===== src/rtl/alu_share_ctrl_if.sv =====
// Bundle of the thread-side request/response lines and the ALU-side issue/completion lines
// seen by the shared-ALU controller.
interface alu_share_ctrl_if #(
    parameter int NUM_REQ = 2,
    parameter int DATA_W  = 64
);
    logic                      enable;
    logic                      flush;
    logic [NUM_REQ-1:0]        req;
    logic [NUM_REQ*8-1:0]      req_op;
    logic [NUM_REQ*DATA_W-1:0] req_a;
    logic [NUM_REQ*DATA_W-1:0] req_b;
    logic [NUM_REQ-1:0]        req_valid;
    logic [NUM_REQ-1:0]        grant;
    logic [NUM_REQ-1:0]        rsp_done;
    logic [DATA_W-1:0]         rsp_res;
    logic [5:0]                rsp_flags;
    logic                      rsp_err;
    logic                      alu_en;
    logic [7:0]                alu_op;
    logic [DATA_W-1:0]         alu_a;
    logic [DATA_W-1:0]         alu_b;
    logic                      alu_valid;
    logic [DATA_W-1:0]         alu_res;
    logic                      alu_done;
    logic [5:0]                alu_flags;
    logic                      busy;

    modport master (
        input  enable, flush, req, req_op, req_a, req_b, req_valid,
        input  alu_res, alu_done, alu_flags,
        output grant, rsp_done, rsp_res, rsp_flags, rsp_err,
        output alu_en, alu_op, alu_a, alu_b, alu_valid, busy
    );

    modport slave (
        output enable, flush, req, req_op, req_a, req_b, req_valid,
        output alu_res, alu_done, alu_flags,
        input  grant, rsp_done, rsp_res, rsp_flags, rsp_err,
        input  alu_en, alu_op, alu_a, alu_b, alu_valid, busy
    );
endinterface


===== src/rtl/alu_share_ctrl.sv =====
// Round-robin sequencer sharing one ALU between NUM_REQ threads, with a completion watchdog.
// Interface parameters must match the module parameters.
module alu_share_ctrl #(
    parameter int NUM_REQ     = 2,
    parameter int DATA_W      = 64,
    parameter int TIMEOUT_CYC = 64
) (
    input  logic             clk,
    input  logic             rst,
    alu_share_ctrl_if.master bus
);
    localparam int PTR_W = (NUM_REQ > 1) ? $clog2(NUM_REQ) : 1;
    localparam int CNT_W = $clog2(TIMEOUT_CYC);

    typedef enum logic [1:0] {
        S_IDLE  = 2'd0,
        S_ISSUE = 2'd1,
        S_WAIT  = 2'd2,
        S_RESP  = 2'd3
    } state_t;

    state_t              state_q, state_d;
    logic [PTR_W-1:0]    last_q, last_d;
    logic [CNT_W-1:0]    cnt_q, cnt_d;
    logic [NUM_REQ-1:0]  grant_q, grant_d;
    logic [NUM_REQ-1:0]  rsp_done_q, rsp_done_d;
    logic [DATA_W-1:0]   rsp_res_q, rsp_res_d;
    logic [5:0]          rsp_flags_q, rsp_flags_d;
    logic                rsp_err_q, rsp_err_d;
    logic                alu_en_q, alu_en_d;
    logic [7:0]          alu_op_q, alu_op_d;
    logic [DATA_W-1:0]   alu_a_q, alu_a_d;
    logic [DATA_W-1:0]   alu_b_q, alu_b_d;
    logic                alu_valid_q, alu_valid_d;
    logic                busy_q, busy_d;

    logic                found_s;
    logic [PTR_W-1:0]    win_s;

    // Round-robin pick: first requester after the previous winner.
    always_comb begin
        found_s = 1'b0;
        win_s   = last_q;
        for (int k = 1; k <= NUM_REQ; k++) begin
            if (!found_s && bus.req[(int'(last_q) + k) % NUM_REQ]) begin
                found_s = 1'b1;
                win_s   = PTR_W'((int'(last_q) + k) % NUM_REQ);
            end else begin
                found_s = found_s;
            end
        end
    end

    // Next-state and registered-output computation.
    always_comb begin
        state_d     = state_q;
        last_d      = last_q;
        cnt_d       = cnt_q;
        grant_d     = grant_q;
        rsp_done_d  = {NUM_REQ{1'b0}};
        rsp_res_d   = rsp_res_q;
        rsp_flags_d = rsp_flags_q;
        rsp_err_d   = rsp_err_q;
        alu_en_d    = 1'b0;
        alu_op_d    = alu_op_q;
        alu_a_d     = alu_a_q;
        alu_b_d     = alu_b_q;
        alu_valid_d = alu_valid_q;
        busy_d      = busy_q;

        case (state_q)
            S_IDLE: begin
                if (bus.enable && found_s) begin
                    alu_op_d    = bus.req_op[int'(win_s)*8 +: 8];
                    alu_a_d     = bus.req_a[int'(win_s)*DATA_W +: DATA_W];
                    alu_b_d     = bus.req_b[int'(win_s)*DATA_W +: DATA_W];
                    alu_valid_d = bus.req_valid[win_s];
                    grant_d     = {{(NUM_REQ-1){1'b0}}, 1'b1} << win_s;
                    last_d      = win_s;
                    alu_en_d    = 1'b1;
                    state_d     = S_ISSUE;
                end else begin
                    state_d = S_IDLE;
                end
            end
            S_ISSUE: begin
                cnt_d   = {CNT_W{1'b0}};
                state_d = S_WAIT;
            end
            S_WAIT: begin
                if (bus.alu_done) begin
                    rsp_res_d   = bus.alu_res;
                    rsp_flags_d = bus.alu_flags;
                    rsp_err_d   = 1'b0;
                    rsp_done_d  = grant_q;
                    state_d     = S_RESP;
                end else if (cnt_q == CNT_W'(TIMEOUT_CYC - 1)) begin
                    // Watchdog expiry: answer the owner with an error and a zeroed result.
                    rsp_res_d   = {DATA_W{1'b0}};
                    rsp_flags_d = 6'd0;
                    rsp_err_d   = 1'b1;
                    rsp_done_d  = grant_q;
                    state_d     = S_RESP;
                end else begin
                    cnt_d = cnt_q + CNT_W'(1);
                end
            end
            S_RESP: begin
                grant_d   = {NUM_REQ{1'b0}};
                rsp_err_d = 1'b0;
                state_d   = S_IDLE;
            end
            default: begin
                grant_d = {NUM_REQ{1'b0}};
                state_d = S_IDLE;
            end
        endcase

        // Flush drops any in-flight op without a response.
        if (bus.flush) begin
            state_d     = S_IDLE;
            last_d      = PTR_W'(NUM_REQ - 1);
            cnt_d       = {CNT_W{1'b0}};
            grant_d     = {NUM_REQ{1'b0}};
            rsp_done_d  = {NUM_REQ{1'b0}};
            rsp_res_d   = {DATA_W{1'b0}};
            rsp_flags_d = 6'd0;
            rsp_err_d   = 1'b0;
            alu_en_d    = 1'b0;
            alu_op_d    = 8'd0;
            alu_a_d     = {DATA_W{1'b0}};
            alu_b_d     = {DATA_W{1'b0}};
            alu_valid_d = 1'b0;
            busy_d      = 1'b0;
        end else begin
            busy_d = (state_d != S_IDLE);
        end
    end

    // State and output registers.
    always_ff @(posedge clk) begin
        if (rst) begin
            state_q     <= S_IDLE;
            last_q      <= PTR_W'(NUM_REQ - 1);
            cnt_q       <= {CNT_W{1'b0}};
            grant_q     <= {NUM_REQ{1'b0}};
            rsp_done_q  <= {NUM_REQ{1'b0}};
            rsp_res_q   <= {DATA_W{1'b0}};
            rsp_flags_q <= 6'd0;
            rsp_err_q   <= 1'b0;
            alu_en_q    <= 1'b0;
            alu_op_q    <= 8'd0;
            alu_a_q     <= {DATA_W{1'b0}};
            alu_b_q     <= {DATA_W{1'b0}};
            alu_valid_q <= 1'b0;
            busy_q      <= 1'b0;
        end else begin
            state_q     <= state_d;
            last_q      <= last_d;
            cnt_q       <= cnt_d;
            grant_q     <= grant_d;
            rsp_done_q  <= rsp_done_d;
            rsp_res_q   <= rsp_res_d;
            rsp_flags_q <= rsp_flags_d;
            rsp_err_q   <= rsp_err_d;
            alu_en_q    <= alu_en_d;
            alu_op_q    <= alu_op_d;
            alu_a_q     <= alu_a_d;
            alu_b_q     <= alu_b_d;
            alu_valid_q <= alu_valid_d;
            busy_q      <= busy_d;
        end
    end

    assign bus.grant     = grant_q;
    assign bus.rsp_done  = rsp_done_q;
    assign bus.rsp_res   = rsp_res_q;
    assign bus.rsp_flags = rsp_flags_q;
    assign bus.rsp_err   = rsp_err_q;
    assign bus.alu_en    = alu_en_q;
    assign bus.alu_op    = alu_op_q;
    assign bus.alu_a     = alu_a_q;
    assign bus.alu_b     = alu_b_q;
    assign bus.alu_valid = alu_valid_q;
    assign bus.busy      = busy_q;
endmodule

===== src/flat_wrapper.sv =====
// flat-port wrapper written by rule: the top's interface ports become plain ports
module alu_share_ctrl_flat 
#(
    parameter int NUM_REQ     = 2,
    parameter int DATA_W      = 64,
    parameter int TIMEOUT_CYC = 64
)
  (clk, rst, bus_enable, bus_flush, bus_req, bus_req_op, bus_req_a, bus_req_b, bus_req_valid, bus_alu_res, bus_alu_done, bus_alu_flags, bus_grant, bus_rsp_done, bus_rsp_res, bus_rsp_flags, bus_rsp_err, bus_alu_en, bus_alu_op, bus_alu_a, bus_alu_b, bus_alu_valid, bus_busy);
  alu_share_ctrl_if #(.NUM_REQ(NUM_REQ), .DATA_W(DATA_W)) bus_i ();
  input  logic clk;
  input  logic rst;
  input wire logic [$bits(bus_i.enable)-1:0] bus_enable;
  input wire logic [$bits(bus_i.flush)-1:0] bus_flush;
  input wire logic [$bits(bus_i.req)-1:0] bus_req;
  input wire logic [$bits(bus_i.req_op)-1:0] bus_req_op;
  input wire logic [$bits(bus_i.req_a)-1:0] bus_req_a;
  input wire logic [$bits(bus_i.req_b)-1:0] bus_req_b;
  input wire logic [$bits(bus_i.req_valid)-1:0] bus_req_valid;
  input wire logic [$bits(bus_i.alu_res)-1:0] bus_alu_res;
  input wire logic [$bits(bus_i.alu_done)-1:0] bus_alu_done;
  input wire logic [$bits(bus_i.alu_flags)-1:0] bus_alu_flags;
  output wire logic [$bits(bus_i.grant)-1:0] bus_grant;
  output wire logic [$bits(bus_i.rsp_done)-1:0] bus_rsp_done;
  output wire logic [$bits(bus_i.rsp_res)-1:0] bus_rsp_res;
  output wire logic [$bits(bus_i.rsp_flags)-1:0] bus_rsp_flags;
  output wire logic [$bits(bus_i.rsp_err)-1:0] bus_rsp_err;
  output wire logic [$bits(bus_i.alu_en)-1:0] bus_alu_en;
  output wire logic [$bits(bus_i.alu_op)-1:0] bus_alu_op;
  output wire logic [$bits(bus_i.alu_a)-1:0] bus_alu_a;
  output wire logic [$bits(bus_i.alu_b)-1:0] bus_alu_b;
  output wire logic [$bits(bus_i.alu_valid)-1:0] bus_alu_valid;
  output wire logic [$bits(bus_i.busy)-1:0] bus_busy;
  assign bus_i.enable = bus_enable;
  assign bus_i.flush = bus_flush;
  assign bus_i.req = bus_req;
  assign bus_i.req_op = bus_req_op;
  assign bus_i.req_a = bus_req_a;
  assign bus_i.req_b = bus_req_b;
  assign bus_i.req_valid = bus_req_valid;
  assign bus_i.alu_res = bus_alu_res;
  assign bus_i.alu_done = bus_alu_done;
  assign bus_i.alu_flags = bus_alu_flags;
  assign bus_grant = bus_i.grant;
  assign bus_rsp_done = bus_i.rsp_done;
  assign bus_rsp_res = bus_i.rsp_res;
  assign bus_rsp_flags = bus_i.rsp_flags;
  assign bus_rsp_err = bus_i.rsp_err;
  assign bus_alu_en = bus_i.alu_en;
  assign bus_alu_op = bus_i.alu_op;
  assign bus_alu_a = bus_i.alu_a;
  assign bus_alu_b = bus_i.alu_b;
  assign bus_alu_valid = bus_i.alu_valid;
  assign bus_busy = bus_i.busy;
  alu_share_ctrl #(.NUM_REQ(NUM_REQ), .DATA_W(DATA_W), .TIMEOUT_CYC(TIMEOUT_CYC)) u_core (.clk(clk), .rst(rst), .bus(bus_i));
endmodule

===== config.mk =====
export PLATFORM = asap7
export DESIGN_NAME = alu_share_ctrl_flat
export DESIGN_NICKNAME = d
export VERILOG_FILES = /design/src/rtl/alu_share_ctrl_if.sv /design/src/rtl/alu_share_ctrl.sv /design/src/flat_wrapper.sv
export SDC_FILE = /design/constraint.sdc
export NUM_CORES = 1
export LEC_CHECK = 0
export BUFFER_PORTS_ARGS = -buffer_cell BUFx2_ASAP7_75t_R
export CAP_MARGIN = 20
export CORE_UTILIZATION = 51
export CORNER = BC
export CTS_CLUSTER_DIAMETER = 8
export DETAILED_ROUTE_END_ITERATION = 12
export GPL_ROUTABILITY_DRIVEN = 1
export PLACE_DENSITY = 0.82
export SLEW_MARGIN = 0
export SYNTH_ARGS = -nofsm -noshare
export SYNTH_HDL_FRONTEND = slang
export SYNTH_SLANG_ARGS = --single-unit

===== constraint.sdc =====
# times in ps, capacitances in fF
create_clock -name clk -period 300 [get_ports clk]
set_input_delay 15 -clock clk [delete_from_list [all_inputs] [get_ports clk]]
set_output_delay 15 -clock clk [all_outputs]
set_load 5 [all_outputs]

==> reports/results.tsv, run 1 <==
stage	metric	value	unit
power	VDD IR max	6.06	mV
global_route	largest net degree at the start of global routing	117	
cts	Clock Tree Root	BUFx4	
die	Horiz. Die Dim	19.1	µm
synthesis	Seq/Total Area, Yosys	0.436	
setup_path	crit path from	u_core.state_q[0]	
place	Inst Count DP	1830	
sta	Max Clk Rate	3380	MHz
cts	# H-tree levels	1	
synthesis	Yosys reg bits	223	
place	gpl congestion	0.595	
synthesis	syn avg cell area	0.121	µm²
global_route	GR Overflow Total	0	
sta	Max Slew Vio Count	0	
hold_path	type of the worst min-delay path	primary input to flop	
power	combinational share of power	0.280	
cts	CTS tree	done	
global_route	number of global-route vias before repair	15200	
final_layout	commonest cells after routing, fill and taps aside	1404 x BUFx2, 282 x AO21x1, 222 x INVx1, 222 x DFFHQNx1, 144 x AND2x2	
sta	crit path time final	296	ps
die	Core Box Area	290	µm²
routing	DRC violations left	0	
final_layout	commonest non-fill, non-tap cell in the layout	BUFx2	
routing	DRT antenna net count	0	
setup_path	required time worst endpoint	368	ps
setup_path	Reg2Reg Setup Slack	4	ps
power	Clk pwr share	0.325	
global_route	first-pass GRT wire length	8020	µm
die	die height	19.1	µm
sta	clk_skew	5.78	ps
cts	CTS clk-pin slew, worst paths	14	ps
die	die footprint	365	µm²
status	status	complete, no violations	
sta	RSZ-0062 raised after global routing	no	
final_layout	Layout area overhead	70.9	%
sta	Final Cycle Share	0.986	
setup_path	Setup CP Type	flop to flop	
routing	Routed WL per cell	2.70	µm
setup_path	crit path to	u_core.bus.alu_a[49]	
setup_path	crit-path max FO	92	
setup_path	Crit. End Element	flop	
cts	post-CTS setup buffers	0	
cts	Clk Latency, worst-skew pair	74	ps
setup_path	CP arrival	364	ps
cts	CTS Buf Count	26	
final_layout	share of cells above drive strength 1	0.682	
power	Pleak	0.165	µW
routing	via count	19700	
synthesis	Syn Nets	1588	
sta	Slew @ Worst Pin	236	ps
global_route	GRT Util Overall	0.171	
synthesis	Mapped Cells	1237	
cts	clock sinks	223	
synthesis	Ys Warns	1	
setup_path	R2R Path Start	u_core.state_q[0]	
die	# rows	63	
sta	Setup TNS	0	ps
routing	Via density	7.29	
sta	hold violation count in the final report	0	
power	sequential share of power	0.396	
place	placed wire-length estimate	3270	µm
die	Initial Util	0.514	
place	Port Buffer Count	564	
setup_path	worst reg2reg path depth	5	
synthesis	Post-Syn Area	149	µm²
setup_path	reg2reg end	u_core.bus.alu_a[49]	
sta	# setup viols final	0	
setup_path	Startpoint Class	flop	
die	Ports	565	
cts	Post-CTS Resized	0	
final_layout	Antenna diodes	0	
flow_run	Max Cap Viol	0	
routing	First-pass DRT Iterations	5	
final_layout	Nets	2913	
routing	drt total wl	7310	µm
power	Int Pwr	2180	µW
synthesis	synth unique cells	19	
routing	Iteration-0 DRC Markers	658	
sta	relative slew slack	0.261	
cts	Max clock buf depth	3	
power	overall power	2980	µW
final_layout	Post-Layout Cell Count	2707	
power	P_sw	805	µW
power	pwr dens	11700	mW/mm²
power	Switching Fraction	0.270	
[through the flow]
step                      setup WS, ps  cell area, µm²   util  hold WS [ps]
after floorplan                    108             149      -          20.2
after global placement            59.9             188  0.647          31.7
after detailed placement          56.2             188  0.647          31.9
after CTS                         39.6             222  0.765         -26.0
after global routing              10.4             255  0.878         0.170
final                             4.16             255  0.878          3.45
[Yosys cell counts]
| library cell | n | area (µm²) |
|---|---|---|
| DFFHQNx1 | 223 | 65.0 |
| OA21x2 | 7 | 0.714 |
| OAI21x1 | 2 | 0.233 |
| AO32x1 | 71 | 8.28 |
| OR4x1 | 2 | 0.204 |
| BUFx2 | 98 | 7.14 |
| BUFx6f | 1 | 0.146 |
| OR2x2 | 4 | 0.350 |
| INVx1 | 222 | 9.71 |
| AO21x1 | 282 | 24.7 |
| AND3x1 | 7 | 0.612 |
| OA211x2 | 140 | 16.3 |
| OR3x1 | 4 | 0.350 |
| BUFx3 | 17 | 1.49 |
| AOI21x1 | 5 | 0.583 |
| NOR2x1 | 3 | 0.262 |
| NAND2x1 | 4 | 0.350 |
| AND2x2 | 144 | 12.6 |
| NOR2x2 | 1 | 0.146 |
[cell type report]
cell class,instances,area [µm²]
well taps,126,3.67
repair buffers,1413,104
multi-input cells,676,65.8
inverters,222,9.71
clock buffers,47,6.66
fillers,778,35.3
flip-flops and latches,223,65.0
[worst min-delay path by stage]
stage	from	end	slack, ps	depth (start not counted)
final	bus_alu_res[50]	u_core.bus.rsp_res[50]	3	6
after CTS	bus_req_a[74]	u_core.bus.alu_a[10]	-26	3
after detailed placement	bus_alu_res[30]	u_core.bus.rsp_res[30]	32	2
after global routing	bus_req_b[56]	u_core.bus.alu_b[56]	0.2	5
after global placement	bus_alu_res[40]	u_core.bus.rsp_res[40]	32	2
after floorplan	bus_alu_flags[0]	u_core.bus.rsp_flags[0]	20	1
[power by group through the flow]
| stage | clock, µW | combinational, µW | sequential, µW |
|---|---|---|---|
| floorplan | 0 | 381 | 1210 |
| global placement | 0 | 540 | 1210 |
| detailed placement | 0 | 544 | 1210 |
| CTS | 940 | 640 | 1180 |
| global route | 988 | 847 | 1180 |
| finish | 969 | 834 | 1180 |
[registers in the layout (all words and copies together) (netlist names)]
register	flops
u_core.last_q	1
u_core.bus.alu_en	1
u_core.bus.alu_a	64
u_core.bus.rsp_flags	6
u_core.cnt_q	6
u_core.bus.alu_valid	1
u_core.state_q	2
u_core.bus.alu_op	8
u_core.bus.rsp_res	64
u_core.bus.alu_b	64
u_core.bus.grant	2
u_core.bus.rsp_err	1
u_core.bus.rsp_done	2
u_core.bus.busy	1
[kinds of logic after synthesis]
kind of cell / after synthesis / synth area share
DFF: 223 / 0.436
and+or+nand+nor: 169 / 0.0997
AOI/OAI and AO/OA: 507 / 0.341
buffers and inverters: 338 / 0.124
[what timing repair did]
action                                  CTS  global route
endpoints found under the hold margin   217           174
endpoints found under the setup margin    0             0
hold buffers                            378           452
[worst max-delay path, cell delays in order (launching register included)]
cell	delay, ps
DFFHQNx1	38
OA211x2	56
BUFx6f	32
AO21x1	41
OA211x2	27
BUFx2	15
[layer usage]
metal | track usage | wire length (µm)
M7 | 0.00155 | 5
M6 | 0.000345 | 0
M5 | 0.0724 | 674
M3 | 0.349 | 3540
M4 | 0.0892 | 1310
M2 | 0.327 | 1770
Note: power is estimated with default switching activity, not from simulation.
==> run 2, diff against run 1 <==
--- a/config.mk
+++ b/config.mk
@@ -11,8 +11,9 @@
 export CORNER = BC
 export CTS_CLUSTER_DIAMETER = 8
 export DETAILED_ROUTE_END_ITERATION = 12
-export GPL_ROUTABILITY_DRIVEN = 1
+export GPL_ROUTABILITY_DRIVEN = 0
 export PLACE_DENSITY = 0.82
+export REMOVE_ABC_BUFFERS = 1
 export SLEW_MARGIN = 0
 export SYNTH_ARGS = -nofsm -noshare
 export SYNTH_HDL_FRONTEND = slang
==> run 2 against run 1 <==
Against the previous run:
- clock skew increased by 0.65 ps
- hold slack worse by 2.0 ps
- non-clock buffer count shrank 26
- sequential cell count did not move
- combinational power about the same
- die area unchanged
- sequential share of layout area up 0.32 points
- design area shrank 1.2%
- register-to-register slack about the same
- maximum frequency fell by 0.49%
- largest power group unchanged
==> reports/results.tsv, run 2 (synthesis gave the netlist of run 1 again) <==
stage	metric	value	unit	change
die	Initial Util	0.514		unchanged
place	Port Buffer Count	564		unchanged
routing	WL M2	1850	µm	was 1770 µm
hold_path	worst hold path endpoint	u_core.bus.alu_a[55]		was u_core.bus.rsp_res[50]
final_layout	footprint of the multi-input gates	65.8	µm²	unchanged
global_route	number of global-route vias before repair	15200		about the same
global_route	first-pass GRT wire length	8120	µm	was 8020 µm
cts	CTS clk-pin slew, worst paths	14	ps	about the same
sta	crit path time final	297	ps	was 296 ps
hold_path	hold_sp	bus_req_a[55]		was bus_alu_res[50]
cts	CTS tree	done		unchanged
sta	worst hold slack	1.49	ps	was 3.45 ps
setup_path	worst reg2reg path depth	6		was 5
routing	Iteration-0 DRC Markers	726		was 658
sta	Max Clk Rate	3360	MHz	was 3380 MHz
die	Horiz. Die Dim	19.1	µm	unchanged
hold_path	Hold Path Cell Cnt	5		was 6
power	VDD IR max	5.51	mV	was 6.06 mV
routing	DRC violations left	0		unchanged
cts	clock sinks	223		unchanged
setup_path	crit-path max FO	76		was 92
cts	Max clock buf depth	3		unchanged
sta	Setup TNS	0	ps	unchanged
sta	relative slew slack	0.159		was 0.261
sta	Final Cycle Share	0.991		was 0.986
setup_path	Crit. End Element	flop		unchanged
cts	# H-tree levels	1		unchanged
routing	via count	19800		was 19700
routing	Via density	7.42		was 7.29
final_layout	Nets	2886		was 2913
setup_path	R2R Path Start	u_core.state_q[1]		was u_core.state_q[0]
sta	RSZ-0062 raised after global routing	no		unchanged
sta	# setup viols final	0		unchanged
power	Pleak	0.163	µW	was 0.165 µW
cts	Clk Latency, worst-skew pair	73	ps	was 74 ps
place	placed wire-length estimate	3380	µm	was 3270 µm
sta	clk_skew	6.43	ps	was 5.78 ps
routing	drt total wl	7410	µm	was 7310 µm
die	die height	19.1	µm	unchanged
global_route	GRT Util Overall	0.174		was 0.171
routing	M3 routed WL	3510	µm	was 3540 µm
routing	Max Used Layer	M7		unchanged
die	# rows	63		unchanged
cts	post-CTS setup buffers	0		unchanged
routing	Routed WL per cell	2.77	µm	was 2.70 µm
setup_path	Reg2Reg Setup Slack	3	ps	was 4 ps
final_layout	Filler cells	758		was 778
setup_path	CP arrival	358	ps	was 364 ps
final_layout	Layout area overhead	68.8	%	was 70.9%
routing	M4 Wirelength	1550	µm	was 1310 µm
routing	First-pass DRT Iterations	4		was 5
status	status	complete, no violations		unchanged
sta	Max Slew Vio Count	0		unchanged
final_layout	commonest non-fill, non-tap cell in the layout	BUFx2		unchanged
final_layout	Antenna diodes	0		unchanged
final_layout	share of cells above drive strength 1	0.677		was 0.682
setup_path	Startpoint Class	flop		unchanged
global_route	GR Overflow Total	0		unchanged
setup_path	required time worst endpoint	361	ps	was 368 ps
cts	Clock Tree Root	BUFx4		unchanged
sta	hold violation count in the final report	0		unchanged
power	pwr dens	11400	mW/mm²	was 11700 mW/mm²
flow_run	Max Cap Viol	0		unchanged
die	Core Box Area	290	µm²	unchanged
global_route	largest net degree at the start of global routing	101		was 117
die	Ports	565		unchanged
hold_path	type of the worst min-delay path	primary input to flop		unchanged
setup_path	reg2reg end	u_core.last_q		was u_core.bus.alu_a[49]
final_layout	commonest cells after routing, fill and taps aside	1372 x BUFx2, 282 x AO21x1, 222 x INVx1, 222 x DFFHQNx1, 144 x AND2x2		was 1404 x BUFx2, 282 x AO21x1, 222 x INVx1, 222 x DFFHQNx1, 144 x AND2x2
sta	Slew @ Worst Pin	269	ps	was 236 ps
setup_path	Setup CP Type	flop to flop		unchanged
final_layout	register area	65.0	µm²	unchanged
routing	DRT antenna net count	0		unchanged
die	die footprint	365	µm²	unchanged
cts	CTS Buf Count	25		was 26
-- run 2: area by class of cell --
| type | count | share of cell area |
|---|---|---|
| sequential | 223 | 0.258 |
| clock buffer | 39 | 0.0219 |
| multi-input combinational | 676 | 0.261 |
| tap | 126 | 0.0146 |
| inverter | 222 | 0.0386 |
| timing repair buffer | 1387 | 0.405 |
-- run 2: metrics by stage --
step                setup WS [ps]  area, µm²  power [µW]  cells  utilization
floorplan                    -416        140        1590   1121            -
global placement             38.5        188        1760   1835        0.648
detailed placement           44.2        188        1760   1835        0.648
CTS                          43.3        221        2660   2252        0.762
global route                 13.6        252        2900   2673        0.868
finish                       2.72        252        2880   2673        0.868
-- run 2: metal layers --
layer  track usage  vias to the layer above
M2           0.345                     9609
M5          0.0623                        8
M4           0.105                      514
M6               0                        2
M3           0.344                     2912
M1               -                     6783
M7               0                        -
-- run 2: where the power goes --
| part | total, µW | leakage (µW) | internal, µW | switching [µW] |
|---|---|---|---|---|
| clock | 866 | 0.00454 | 447 | 419 |
| sequential | 1180 | 0.0366 | 1170 | 13.4 |
| combinational | 833 | 0.121 | 469 | 363 |
| total | 2880 | 0.163 | 2080 | 795 |
-- run 2: timing repair --
action | in CTS | in global routing
hold endpoints to repair | 215 | 171
resized for setup | 0 | 0
hold buffers | 378 | 421
-- run 2: critical path: stages (launching register included) --
cell and delay [ps]:
DFFHQNx2 46, BUFx6f 24, BUFx3 64, AND2x2 40
AND2x2 17, AO21x1 17, NAND2x1 8
-- run 2: worst max-delay path by stage --
stage / startpoint / end / slack [ps]
floorplan: u_core.state_q[1] / u_core.bus.grant[1] / -416
global placement: u_core.state_q[1] / u_core.last_q / 39
detailed placement: u_core.state_q[1] / u_core.last_q / 44
CTS: u_core.state_q[1] / u_core.last_q / 43
global route: u_core.state_q[1] / u_core.last_q / 14
finish: u_core.state_q[1] / u_core.last_q / 3
